<file path="src/rtl/noc_rr_pkt_arbiter.sv">
// Round-robin arbiter: grants one of NUM_PORTS deframer packets into a registered output stage with its XY route.
// Latency 1 cycle from i_ready handshake to o_valid; while o_valid && !o_ready the output holds and all i_ready stay low.
module noc_rr_pkt_arbiter #(
    parameter int NUM_PORTS = 4,
    parameter int COORD_W   = 4,
    parameter int PAYLOAD_W = 32,
    parameter int LOCAL_X   = 0,
    parameter int LOCAL_Y   = 0,
    localparam int PKT_W    = 2*COORD_W + PAYLOAD_W,
    localparam int IDX_W    = $clog2(NUM_PORTS)
) (
    input  logic                       clk,
    input  logic                       rst,
    input  logic [NUM_PORTS-1:0]       i_valid,
    input  logic [NUM_PORTS*PKT_W-1:0] i_pkt,
    output logic [NUM_PORTS-1:0]       i_ready,
    output logic                       o_valid,
    output logic [PKT_W-1:0]           o_pkt,
    output logic [IDX_W-1:0]           o_src,
    output logic [2:0]                 o_dir,
    input  logic                       o_ready
);

    localparam logic [2:0] DIR_LOCAL = 3'd0;
    localparam logic [2:0] DIR_EAST  = 3'd1;
    localparam logic [2:0] DIR_WEST  = 3'd2;
    localparam logic [2:0] DIR_NORTH = 3'd3;
    localparam logic [2:0] DIR_SOUTH = 3'd4;

    typedef enum logic {
        ST_EMPTY = 1'b0,
        ST_FULL  = 1'b1
    } state_t;

    state_t             r_state;
    state_t             w_state_nxt;
    logic [PKT_W-1:0]   r_pkt;
    logic [IDX_W-1:0]   r_src;
    logic [2:0]         r_dir;
    logic [IDX_W-1:0]   r_ptr;

    logic               w_any_req;
    logic               w_can_load;
    logic               w_load;
    logic               w_gnt_found;
    logic [IDX_W-1:0]   w_scan_idx;
    logic [IDX_W-1:0]   w_gnt_idx;
    logic [PKT_W-1:0]   w_gnt_pkt;
    logic [COORD_W-1:0] w_gnt_x;
    logic [COORD_W-1:0] w_gnt_y;

    // Dimension-order routing: resolve X first, then Y, unsigned compare.
    function automatic logic [2:0] route_dir(input logic [COORD_W-1:0] x,
                                             input logic [COORD_W-1:0] y);
        if (x > COORD_W'(LOCAL_X))
            return DIR_EAST;
        else if (x < COORD_W'(LOCAL_X))
            return DIR_WEST;
        else if (y > COORD_W'(LOCAL_Y))
            return DIR_NORTH;
        else if (y < COORD_W'(LOCAL_Y))
            return DIR_SOUTH;
        else
            return DIR_LOCAL;
    endfunction

    assign w_any_req  = |i_valid;
    assign w_can_load = (r_state == ST_EMPTY) || o_ready;
    assign w_load     = w_can_load && w_any_req && !rst;

    // Scan starts at the pointer; index arithmetic wraps because NUM_PORTS is a power of two.
    always_comb begin
        w_gnt_idx   = '0;
        w_gnt_found = 1'b0;
        w_scan_idx  = r_ptr;
        for (int k = 0; k < NUM_PORTS; k++) begin
            w_scan_idx = r_ptr + IDX_W'(k);
            if (!w_gnt_found && i_valid[w_scan_idx]) begin
                w_gnt_found = 1'b1;
                w_gnt_idx   = w_scan_idx;
            end
        end
    end

    assign w_gnt_pkt = i_pkt[w_gnt_idx*PKT_W +: PKT_W];
    assign w_gnt_x   = w_gnt_pkt[PKT_W-1 -: COORD_W];
    assign w_gnt_y   = w_gnt_pkt[PAYLOAD_W +: COORD_W];

    always_ff @(posedge clk) begin
        if (rst)
            r_state <= ST_EMPTY;
        else
            r_state <= w_state_nxt;
    end

    always_comb begin
        w_state_nxt = r_state;
        i_ready     = '0;
        if (w_load)
            i_ready[w_gnt_idx] = 1'b1;
        case (r_state)
            ST_EMPTY: if (w_load) w_state_nxt = ST_FULL;
            ST_FULL:  if (o_ready && !w_any_req) w_state_nxt = ST_EMPTY;
            default:  w_state_nxt = ST_EMPTY;
        endcase
    end

    // Data fields are only written on a load, so a plain drain leaves them as they were.
    always_ff @(posedge clk) begin
        if (rst) begin
            r_pkt <= '0;
            r_src <= '0;
            r_dir <= DIR_LOCAL;
            r_ptr <= '0;
        end else if (w_load) begin
            r_pkt <= w_gnt_pkt;
            r_src <= w_gnt_idx;
            r_dir <= route_dir(w_gnt_x, w_gnt_y);
            r_ptr <= w_gnt_idx + IDX_W'(1);
        end
    end

    assign o_valid = (r_state == ST_FULL);
    assign o_pkt   = r_pkt;
    assign o_src   = r_src;
    assign o_dir   = r_dir;

endmodule

</file>
<file path="config.mk">
export PLATFORM = asap7
export DESIGN_NAME = noc_rr_pkt_arbiter
export DESIGN_NICKNAME = d
export VERILOG_FILES = /design/src/rtl/noc_rr_pkt_arbiter.sv
export SDC_FILE = /design/constraint.sdc
export NUM_CORES = 1
export LEC_CHECK = 0
export BUFFER_PORTS_ARGS = -buffer_cell BUFx2_ASAP7_75t_R
export CORE_UTILIZATION = 45
export CORNER = WC
export CTS_BUF_LIST = BUFx8_ASAP7_75t_R BUFx16f_ASAP7_75t_R
export DETAILED_ROUTE_END_ITERATION = 12
export PLACE_DENSITY = 0.8
export SLEW_MARGIN = 20
export SYNTH_ARGS = -nofsm -noshare
export SYNTH_HDL_FRONTEND = slang
export SYNTH_SLANG_ARGS = --single-unit
</file>
<file path="constraint.sdc">
# times in ps, capacitances in fF
create_clock -name clk -period 1170 [get_ports clk]
set_input_delay 58.5 -clock clk [delete_from_list [all_inputs] [get_ports clk]]
set_output_delay 58.5 -clock clk [all_outputs]
set_load 2 [all_outputs]
</file>
==> results of run 1 <==
## worst max path at each step
stage,slack [ps],end,from,cells after the start
detailed placement,501,o_dir[1]$_SDFFE_PP0P_,r_ptr[1]$_SDFFE_PP0P_,9
finish,497,o_dir[1]$_SDFFE_PP0P_,r_ptr[1]$_SDFFE_PP0P_,9
CTS,501,o_dir[1]$_SDFFE_PP0P_,r_ptr[1]$_SDFFE_PP0P_,9
global placement,517,o_dir[1]$_SDFFE_PP0P_,r_ptr[1]$_SDFFE_PP0P_,9
global route,476,o_dir[1]$_SDFFE_PP0P_,r_ptr[1]$_SDFFE_PP0P_,9
floorplan,674,o_dir[1]$_SDFFE_PP0P_,r_ptr[1]$_SDFFE_PP0P_,9
## worst max-delay path, delay by kind of cell (launching register included)
kind / cells / cell delay [ps]
AND/OR/NAND/NOR: 4 / 242
AO/OA/AOI/OAI: 4 / 189
flip-flops: 1 / 100
buffers and inverters: 1 / 110
## cells by family (layout without fill, tap and decap cells)
group	count (synthesis)	in the layout	synth area share [%]
buffers and inverters	96	286	10.99
other	1	1	0.08567
AOI/OAI and AO/OA	155	155	33.47
DFF	47	47	26.84
and+or+nand+nor	166	166	28.61
## power by group through the flow
stage	Clock (mW)	Combinational [mW]	Sequential [mW]
final	0.0284	0.0631	0.0479
after global routing	0.0298	0.0661	0.0482
after CTS	0.0287	0.0629	0.0479
after detailed placement	0	0.0626	0.0491
after global placement	0	0.0621	0.0491
after floorplan	0	0.0474	0.0486
## routing by layer
metal  global-route usage, %  vias to the layer above  share of wire (%)
M6                         0                        0                  0
M1                         -                     1950                  -
M7                         0                        -                  0
M2                     22.30                     2451                 34
M4                     2.479                      161                9.4
M5                     6.160                        0                 10
M3                     20.66                      398                 46
## sequential cells by signal (all words and copies together) (netlist names)
| register | count |
|---|---|
| o_pkt | 40 |
| o_dir | 2 |
| o_src | 2 |
| r_ptr | 2 |
| o_valid | 1 |
## Yosys cell counts, types with 2 or more instances
master,instances
AND2x2,94
AO21x1,55
INVx1,54
DFFHQNx1,47
OA21x2,41
BUFx2,35
OR3x1,24
AND3x1,19
OA211x2,19
AO221x1,18
NOR2x1,15
AOI21x1,8
NAND2x1,5
BUFx3,4
OAI21x1,4
OR2x2,4
OR4x1,4
AO211x2,2
BUFx6f,2
OAI22x1,2
## per-stage QoR
| stage | utilization (%) | total power [mW] | cell area [µm²] |
|---|---|---|---|
| 4_1_cts | 60.65 | 0.1395 | 67.59 |
| 2_1_floorplan | - | 0.09602 | 51.06 |
| 5_1_grt | 61.02 | 0.1441 | 68.00 |
| 6_report | 61.02 | 0.1394 | 68.00 |
| 3_3_place_gp | 59.51 | 0.1111 | 66.32 |
| 3_5_place_dp | 59.51 | 0.1118 | 66.32 |
## layout make-up
cell class / instances / area [µm²] / area share (%)
sequential: 47 / 13.71 / 20.15
clock buffer: 6 / 1.196 / 1.758
multi-input combinational: 321 / 31.70 / 46.61
tie: 1 / 0.04374 / 0.06432
clock inverter: 1 / 0.07290 / 0.1072
inverter: 55 / 2.420 / 3.559
tap: 78 / 2.274 / 3.345
timing repair buffer: 224 / 16.59 / 24.40
==> qor.yml, run 1 <==
gp_congestion: 0.5320
hold_ws_ps: 41.02
grt.total_usage_pct: 10.50
floorplan.initialDensity_pct: 45.81
hold_class: "input pin to register"
maxSlewViolCount: 0
placementRows: 39
syn_avg_cell_area_um2: 0.1098
routedWlPerCell_um: 1.973
area_growth_pct: 33.18
grt_overflow: 0
status: "complete, no violations"
holdBufCountCts: 0
fin_crit_ps: 673.0
grt_max_degree: 49
power_density_nw_per_um2: 2050
required_ps: 1214
m4_length_um: 136
report.final.setup_viol: 0
end_kind: "register"
sw_frac_of_total_pct: 31.11
dieWidth_um: 12.65
synth.distinct_cells: 29
n_fill_cell: 636
arrival_ps: 717
rr_startpoint: "r_ptr[1]$_SDFFE_PP0P_"
final_common_cell: "BUFx2"
synthTopCellsByArea: "DFFHQNx1 27%, AND2x2 16%, AO21x1 9.4%"
clock_latency_ps: 69
final_cells: 733
synth_area_leader_cell: "DFFHQNx1"
layout_common_cells: "222 x BUFx2, 94 x AND2x2, 55 x AO21x1, 54 x INVx1, 47 x DFFHQNx1"
core_area_um2: 111.5
portBuffers: 215
wl_m2_um: 491
syn_area_um2: 51.06
p_sw_uw: 43.36
ys_warn_count: 1
ys_async_sr_fraction_pct: 0
antenna_left: 0
worstReg2RegEnd: "o_dir[1]$_SDFFE_PP0P_"
rsz0062_at_grt: "false"
finalClockSkew_ps: 4.361
synth_seq_area_share_pct: 26.84
ys_seq_elements: 47
cts_root_buf: "BUFx8"
hold_violations: 0
drt-pass1-iter-count: 3
fin_crit_sh_pct: 57.52
cp_slowest_cell: "BUFx2"
numCtsBuffers: 5
cpPeakStageDelay_ps: 110
path_clk_slew_ps: 25
p_clk_share_pct: 20.4
postCtsSetupRepairBufs: 0
max_freq_ghz: 1.486
clock_sinks: 47
combPwrFrac_pct: 45.3
cts_tree: "done"
syn_nets: 632
first_iter_violations: 115
worstSetupStartpointType: "register"
wirelength_um: 1446
hpwlAfterDp_um: 1136
p_int_uw: 95.20
crit_path_cell_trace: "AND2x2 -> AO21x2 -> AO211x2 -> BUFx2 -> AND3x1 -> OR4x1 -> OR5x1 -> AO31x2 -> AOI21x1"
syn_inst: 465
die_h_um: 12.65
num_antenna_cells: 0
worst_slew_pin_slew_ps: 207.9
htree_levels: 2
die_area_um2: 160.0
worstRegToRegCells: 9
io_pins: 217
crit_path_max_fanout: 33
cts_resized: 0
layout_setup_ws_ps: 497.0
slew_headroom_pct: 35.05
cts_buffer_depth: 2
worstSetupPathType: "register to register"
sequentialPowerShare_pct: 34.4
total_leakage_power_nw: 843.6
drc_errors: 0
worst_ir_drop_vdd_v: 0.001085
maxCapViolCount: 0
via_count: 4960
regToRegSetupSlack_ps: 497
grt_pass1_vias: 4886
drive_above_1_share_pct: 60.31
via_per_inst: 6.767
hold_depth: 3
grt_pass1_wl_um: 2227
synth_top_area_share_pct: 26.84
worstHoldStart: "o_ready"
dp_worst_setup_slack_ps: 500.9
synth-main-ff-cell: "DFFHQNx1"
holdPathEnd: "o_valid$_SDFF_PP0_"
dp_cells: 724
nets: 822
tns_ps: 0
wl_m3_um: 671
Note: power is estimated with default switching activity, not from simulation.
==> inputs of run 2 (changes only) <==
--- a/config.mk
+++ b/config.mk
@@ -6,7 +6,7 @@
 export NUM_CORES = 1
 export LEC_CHECK = 0
 export BUFFER_PORTS_ARGS = -buffer_cell BUFx2_ASAP7_75t_R
-export CORE_UTILIZATION = 45
+export CORE_UTILIZATION = 43
 export CORNER = WC
 export CTS_BUF_LIST = BUFx8_ASAP7_75t_R BUFx16f_ASAP7_75t_R
 export DETAILED_ROUTE_END_ITERATION = 12
==> constraint.sdc (replaced) <==
# times in ps, capacitances in fF
create_clock -name clk -period 610 [get_ports clk]
set_input_delay 30.5 -clock clk [delete_from_list [all_inputs] [get_ports clk]]
set_output_delay 30.5 -clock clk [all_outputs]
set_load 2 [all_outputs]
==> qor.yml, run 2 (synthesis results as in run 1) <==
postCtsSetupRepairBufs: 0  # unchanged
drive_above_1_share_pct: 60.55  # +0.24 points
maxSlewViolCount: 0  # unchanged
drt-pass1-iter-count: 4  # +1
cts_root_buf: "BUFx8"
grt.total_usage_pct: 10.59  # +0.090 points
grtUsagem2_pct: 21.28  # -1.0 points
holdBufCountCts: 0  # unchanged
fin_total_pwr_uw: 267.0  # +92%
report.final.setup_viol: 0  # unchanged
crit_path_cell_trace: "AND2x2 -> AO21x2 -> AOI211x1 -> BUFx2 -> AND3x1 -> BUFx2"
multi_input_area_um2: 31.70  # unchanged
required_ps: 580  # -634 ps
grt_overflow: 0  # unchanged
portBuffers: 215  # unchanged
gp_congestion: 0.5536  # +4.1%
wirelength_um: 1479  # +2.3%
fin_crit_ps: 568.9
m4_usage_pct: 2.862  # +0.38 points
placementRows: 40  # +2.6%
regArea_um2: 13.71  # unchanged
hold_violations: 0  # unchanged
cp_slowest_cell: "DFFHQNx1"
hpwlAfterDp_um: 1206  # +6.2%
routedWlPerCell_um: 2.001  # +1.5%
placed_area_um2: 66.98  # +0.99%
hold_class: "input pin to register"
arrival_ps: 538  # -179 ps
grt_max_degree: 48  # -2.0%
num_antenna_cells: 0  # unchanged
grt_busiest_layer: "M3"
final_core_util_pct: 58.22  # -2.8 points
grt_use_m3_pct: 21.42  # +0.76 points
rsz0062_at_grt: "false"
layout_setup_ws_ps: 41.12  # -455.9 ps
maxCapViolCount: 0  # unchanged
cpMostUsedCell: "BUFx2"
crit_path_max_fanout: 21  # -36%
grt_pass1_vias: 5228  # +7.0%
grt_pass1_wl_um: 2309  # +3.7%
fin_crit_sh_pct: 93.26
final_common_cell: "BUFx2"
cts_tree: "done"
n_fill_cell: 669  # +5.2%
floorplan.initialDensity_pct: 43.56  # -2.3 points
layout_common_cells: "225 x BUFx2, 94 x AND2x2, 55 x AO21x1, 54 x INVx1, 47 x DFFHQNx1"
clock_sinks: 47  # unchanged
largest_reg_flops: 40  # unchanged
worstSetupPathType: "register to primary output"
antenna_left: 0  # unchanged
numCtsBuffers: 5  # unchanged
tns_ps: 0  # unchanged
die_h_um: 12.90  # +1.9%
worst_ir_drop_vdd_v: 0.002036  # +88%
first_iter_violations: 130  # +13%
drc_errors: 0  # unchanged
io_pins: 217  # unchanged
clock_latency_ps: 68  # about the same
cpPeakStageDelay_ps: 99  # -11 ps
critical-path-top-delay-family: "simple AND/OR/NAND/NOR gates"
finalClockSkew_ps: 2.964  # -1.397 ps
worst_slew_pin_slew_ps: 166.2  # -41.67 ps
status: "complete, no violations"
slew_headroom_pct: 48.07  # +13 points
max_freq_ghz: 1.758
dp_worst_setup_slack_ps: 75.85  # -425.1 ps
via_per_inst: 6.808  # +0.61%
critPathBufInv: 2  # +1
design_area_um2: 68.25  # +0.36%
cts_resized: 0  # unchanged
total_leakage_power_nw: 843.5  # about the same
dieWidth_um: 12.90  # +1.9%
cts_buffer_depth: 2  # unchanged
via_count: 5031  # +1.4%
path_clk_slew_ps: 25  # about the same
nets: 826  # +0.49%
area_growth_pct: 33.67
die_area_um2: 166.3  # +3.9%
power_density_nw_per_um2: 3912  # +91%
worstSetupStartpointType: "register"
end_kind: "primary output"
core_area_um2: 117.2  # +5.2%
htree_levels: 2  # unchanged
[run 2: cell count changes in the layout (fill, tap and decap cells not counted)]
cell	previous run	this run
BUFx2	222	225
BUFx10	2	0
BUFx6f	0	2
BUFx3	0	1
[run 2: stage by stage]
stage / hold slack, ps / std cells
after floorplan: 54.93 / 465
after global placement: 83.84 / 732
after detailed placement: 85.10 / 732
after CTS: 14.30 / 739
after global routing: 15.76 / 739
final: 14.82 / 739
[run 2: worst min-delay path, delay by kind of cell]
family,cells,cell delay (ps)
buffers and inverters,1,22
AND/OR/NAND/NOR,1,15
AO/OA/AOI/OAI,1,35
[run 2: worst paths after layout]
path,start,end,slack (ps),cells after the start
hold / removal,o_ready,o_valid$_SDFF_PP0_,15,3
setup / recovery,r_ptr[1]$_SDFFE_PP0P_,i_ready[1],41,6
hold reg to reg,o_src[0]$_SDFFE_PP0P_,o_src[0]$_SDFFE_PP0P_,87,1
setup reg to reg,r_ptr[1]$_SDFFE_PP0P_,o_dir[1]$_SDFFE_PP0P_,73,9
[run 2: report_power, final]
group	switching [mW]	internal, mW
logic	0.0543	0.0651
clock network	0.0241	0.0311
registers	0.00513	0.0864
[run 2: cell type report]
cell class | count | area share, %
sequential | 47 | 20.08
clock inverter | 1 | 0.1068
multi-input combinational | 321 | 46.44
tie | 1 | 0.06409
timing repair buffer | 228 | 24.59
inverter | 55 | 3.546
tap | 80 | 3.418
clock buffer | 6 | 1.752
[run 2: per-layer routing]
layer | part of all wire [%] | wire length [µm] | vias to the layer above
M7 | 0 | 0 | -
M6 | 0 | 0 | 0
M5 | 12 | 173 | 0
M4 | 11 | 159 | 172
M3 | 46 | 674 | 462
M2 | 32 | 472 | 2439
M1 | - | - | 1958
==> inputs of run 3 (changes only) <==
--- a/config.mk
+++ b/config.mk
@@ -6,11 +6,12 @@
 export NUM_CORES = 1
 export LEC_CHECK = 0
 export BUFFER_PORTS_ARGS = -buffer_cell BUFx2_ASAP7_75t_R
+export CORE_ASPECT_RATIO = 1.4
 export CORE_UTILIZATION = 43
 export CORNER = WC
 export CTS_BUF_LIST = BUFx8_ASAP7_75t_R BUFx16f_ASAP7_75t_R
 export DETAILED_ROUTE_END_ITERATION = 12
-export PLACE_DENSITY = 0.8
+export PLACE_DENSITY = 0.92
 export SLEW_MARGIN = 20
 export SYNTH_ARGS = -nofsm -noshare
 export SYNTH_HDL_FRONTEND = slang
==> qor.yml, run 3 (synthesis results as in run 1) <==
status: "complete, no violations"
maxSlewViolCount: 0  # unchanged
core_area_um2: 116.5  # -0.62%
regToRegSetupSlack_ps: 54  # -19 ps
num_antenna_cells: 0  # unchanged
total_leakage_power_nw: 841.8  # -0.20%
worstRegToRegCells: 9  # unchanged
required_ps: 655  # +75 ps
placed_area_um2: 67.20  # +0.33%
rr_startpoint: "r_ptr[1]$_SDFFE_PP0P_"
routedWlPerCell_um: 1.987  # -0.73%
holdPathEnd: "o_valid$_SDFF_PP0_"
worstReg2RegEnd: "o_dir[1]$_SDFFE_PP0P_"
hold_violations: 0  # unchanged
clock_sinks: 47  # unchanged
fin_crit_sh_pct: 91.08  # -2.2 points
via_per_inst: 6.665  # -2.1%
grt.total_usage_pct: 10.69  # +0.095 points
die_h_um: 14.89  # +15%
layout_setup_ws_ps: 54.42  # +13.30 ps
cts_tree: "done"
portBuffers: 215  # unchanged
crit_path_max_fanout: 18  # -14%
max_freq_ghz: 1.800  # +2.4%
via_count: 5032  # +0.020%
report.final.setup_viol: 0  # unchanged
numCtsBuffers: 5  # unchanged
sequentialPowerShare_pct: 35.1  # +0.8 points
nets: 827  # +0.12%
largest_reg_flops: 40  # unchanged
antenna_left: 0  # unchanged
finalClockSkew_ps: 3.773  # +0.8087 ps
hold_ws_ps: 12.56  # -2.262 ps
p_sw_uw: 84.01  # +0.49%
worst_ir_drop_vdd_v: 0.001721  # -15%
wl_m3_um: 700  # +3.9%
combPwrFrac_pct: 46.9  # +1.9 points
dp_worst_setup_slack_ps: 46.15  # -29.71 ps
final_cells: 755  # +2.2%
area_growth_pct: 34.44
arrival_ps: 600  # +62 ps
worstSetupPathType: "register to register"
hpwlAfterDp_um: 1218  # +1.0%
grt_max_degree: 46  # -4.2%
gp_congestion: 0.5972  # +7.9%
wl_m2_um: 447  # -5.3%
final_common_cell: "BUFx2"
p_int_uw: 175.3  # -4.0%
design_area_um2: 68.64  # +0.58%
p_clk_share_pct: 18.0  # -2.7 points
io_pins: 217  # unchanged
grt_pass1_vias: 5162  # -1.3%
drive_above_1_share_pct: 60.51  # about the same
drt-pass1-iter-count: 5  # +1
dieWidth_um: 11.21  # -13%
end_kind: "register"
layout_common_cells: "222 x BUFx2, 94 x AND2x2, 55 x INVx1, 55 x AO21x1, 47 x DFFHQNx1"
grt_overflow: 0  # unchanged
tns_ps: 0  # unchanged
cts_root_buf: "BUFx8"
sw_frac_of_total_pct: 32.30  # +0.98 points
wirelength_um: 1500  # +1.4%
worstSetupStartpointType: "register"
hold_depth: 3  # unchanged
cts_buffer_depth: 2  # unchanged
worst_slew_pin_slew_ps: 168.0  # +1.792 ps
clock_latency_ps: 69  # about the same
die_area_um2: 166.9  # +0.38%
dp_cells: 744  # +1.6%
first_iter_violations: 141  # +8.5%
hold_class: "input pin to register"
m4_length_um: 178  # +12%
maxCapViolCount: 0  # unchanged
htree_levels: 2  # unchanged
holdBufCountCts: 0  # unchanged
power_density_nw_per_um2: 3790  # -3.1%
rsz0062_at_grt: "false"
grt_pass1_wl_um: 2332  # +1.0%
path_clk_slew_ps: 26  # about the same
floorplan.initialDensity_pct: 43.83  # +0.27 points
placementRows: 47  # +18%
drc_errors: 0  # unchanged
worstHoldStart: "o_ready"
fin_crit_ps: 555.6  # -13.30 ps
slew_headroom_pct: 47.51  # -0.56 points
run 3: how the worst max path moves through the flow:
stage                                startpoint                     end  cells past startpoint  slack, ps
after floorplan           r_ptr[1]$_SDFFE_PP0P_   o_dir[1]$_SDFFE_PP0P_                      9        114
after global placement    r_ptr[1]$_SDFFE_PP0P_  o_pkt[20]$_SDFFE_PP0P_                      8         65
after global routing      r_ptr[1]$_SDFFE_PP0P_   o_dir[1]$_SDFFE_PP0P_                      9         41
after CTS                 r_ptr[1]$_SDFFE_PP0P_              i_ready[0]                      6          2
final                     r_ptr[1]$_SDFFE_PP0P_   o_dir[1]$_SDFFE_PP0P_                      9         54
after detailed placement  r_ptr[1]$_SDFFE_PP0P_  o_pkt[15]$_SDFFE_PP0P_                      8         46
run 3: stage by stage:
step           util [%]  total power, mW
3_5_place_dp      57.68           0.2149
3_3_place_gp      57.68           0.2126
2_1_floorplan         -           0.1836
5_1_grt           58.92           0.2687
4_1_cts           58.60           0.2601
6_report          58.92           0.2601
run 3: repair_timing:
item                                    4_1_cts  5_1_grt
setup buffers                                 0        1
resized for setup                             0        1
endpoints found under the hold margin         0        0
endpoints found under the setup margin        0        1
run 3: power groups by stage:
stage               Combinational (mW)  Clock [mW]  Sequential (mW)
CTS                              0.122      0.0471           0.0914
finish                           0.122      0.0468           0.0914
detailed placement               0.121           0           0.0937
global route                     0.128      0.0491           0.0919
floorplan                       0.0905           0           0.0931
global placement                 0.119           0           0.0936
run 3: layout make-up:
type | count | area (µm²)
multi-input cells | 321 | 31.70
flip-flops and latches | 47 | 13.71
clock inverters | 3 | 0.1895
clock buffers | 5 | 0.8748
repair buffers | 229 | 16.97
fillers | 649 | 47.85
well taps | 94 | 2.741
tie cells | 1 | 0.04374
inverters | 55 | 2.420
run 3: critical path: stages (launching register included):
cell	delay (ps)
DFFHQNx1	100
AND2x2	46
AO21x2	44
AO211x2	42
BUFx3	49
AND3x1	36
OR4x1	65
OR5x1	90
AO31x2	40
AOI21x1	15
run 3: per-layer routing:
layer,share of wire [%],global-route usage [%],vias to the layer above
M7,0,0,-
M1,-,-,1961
M4,12,3.355,163
M2,30,19.91,2479
M3,47,21.93,429
M5,11,6.927,0
M6,0,0,0
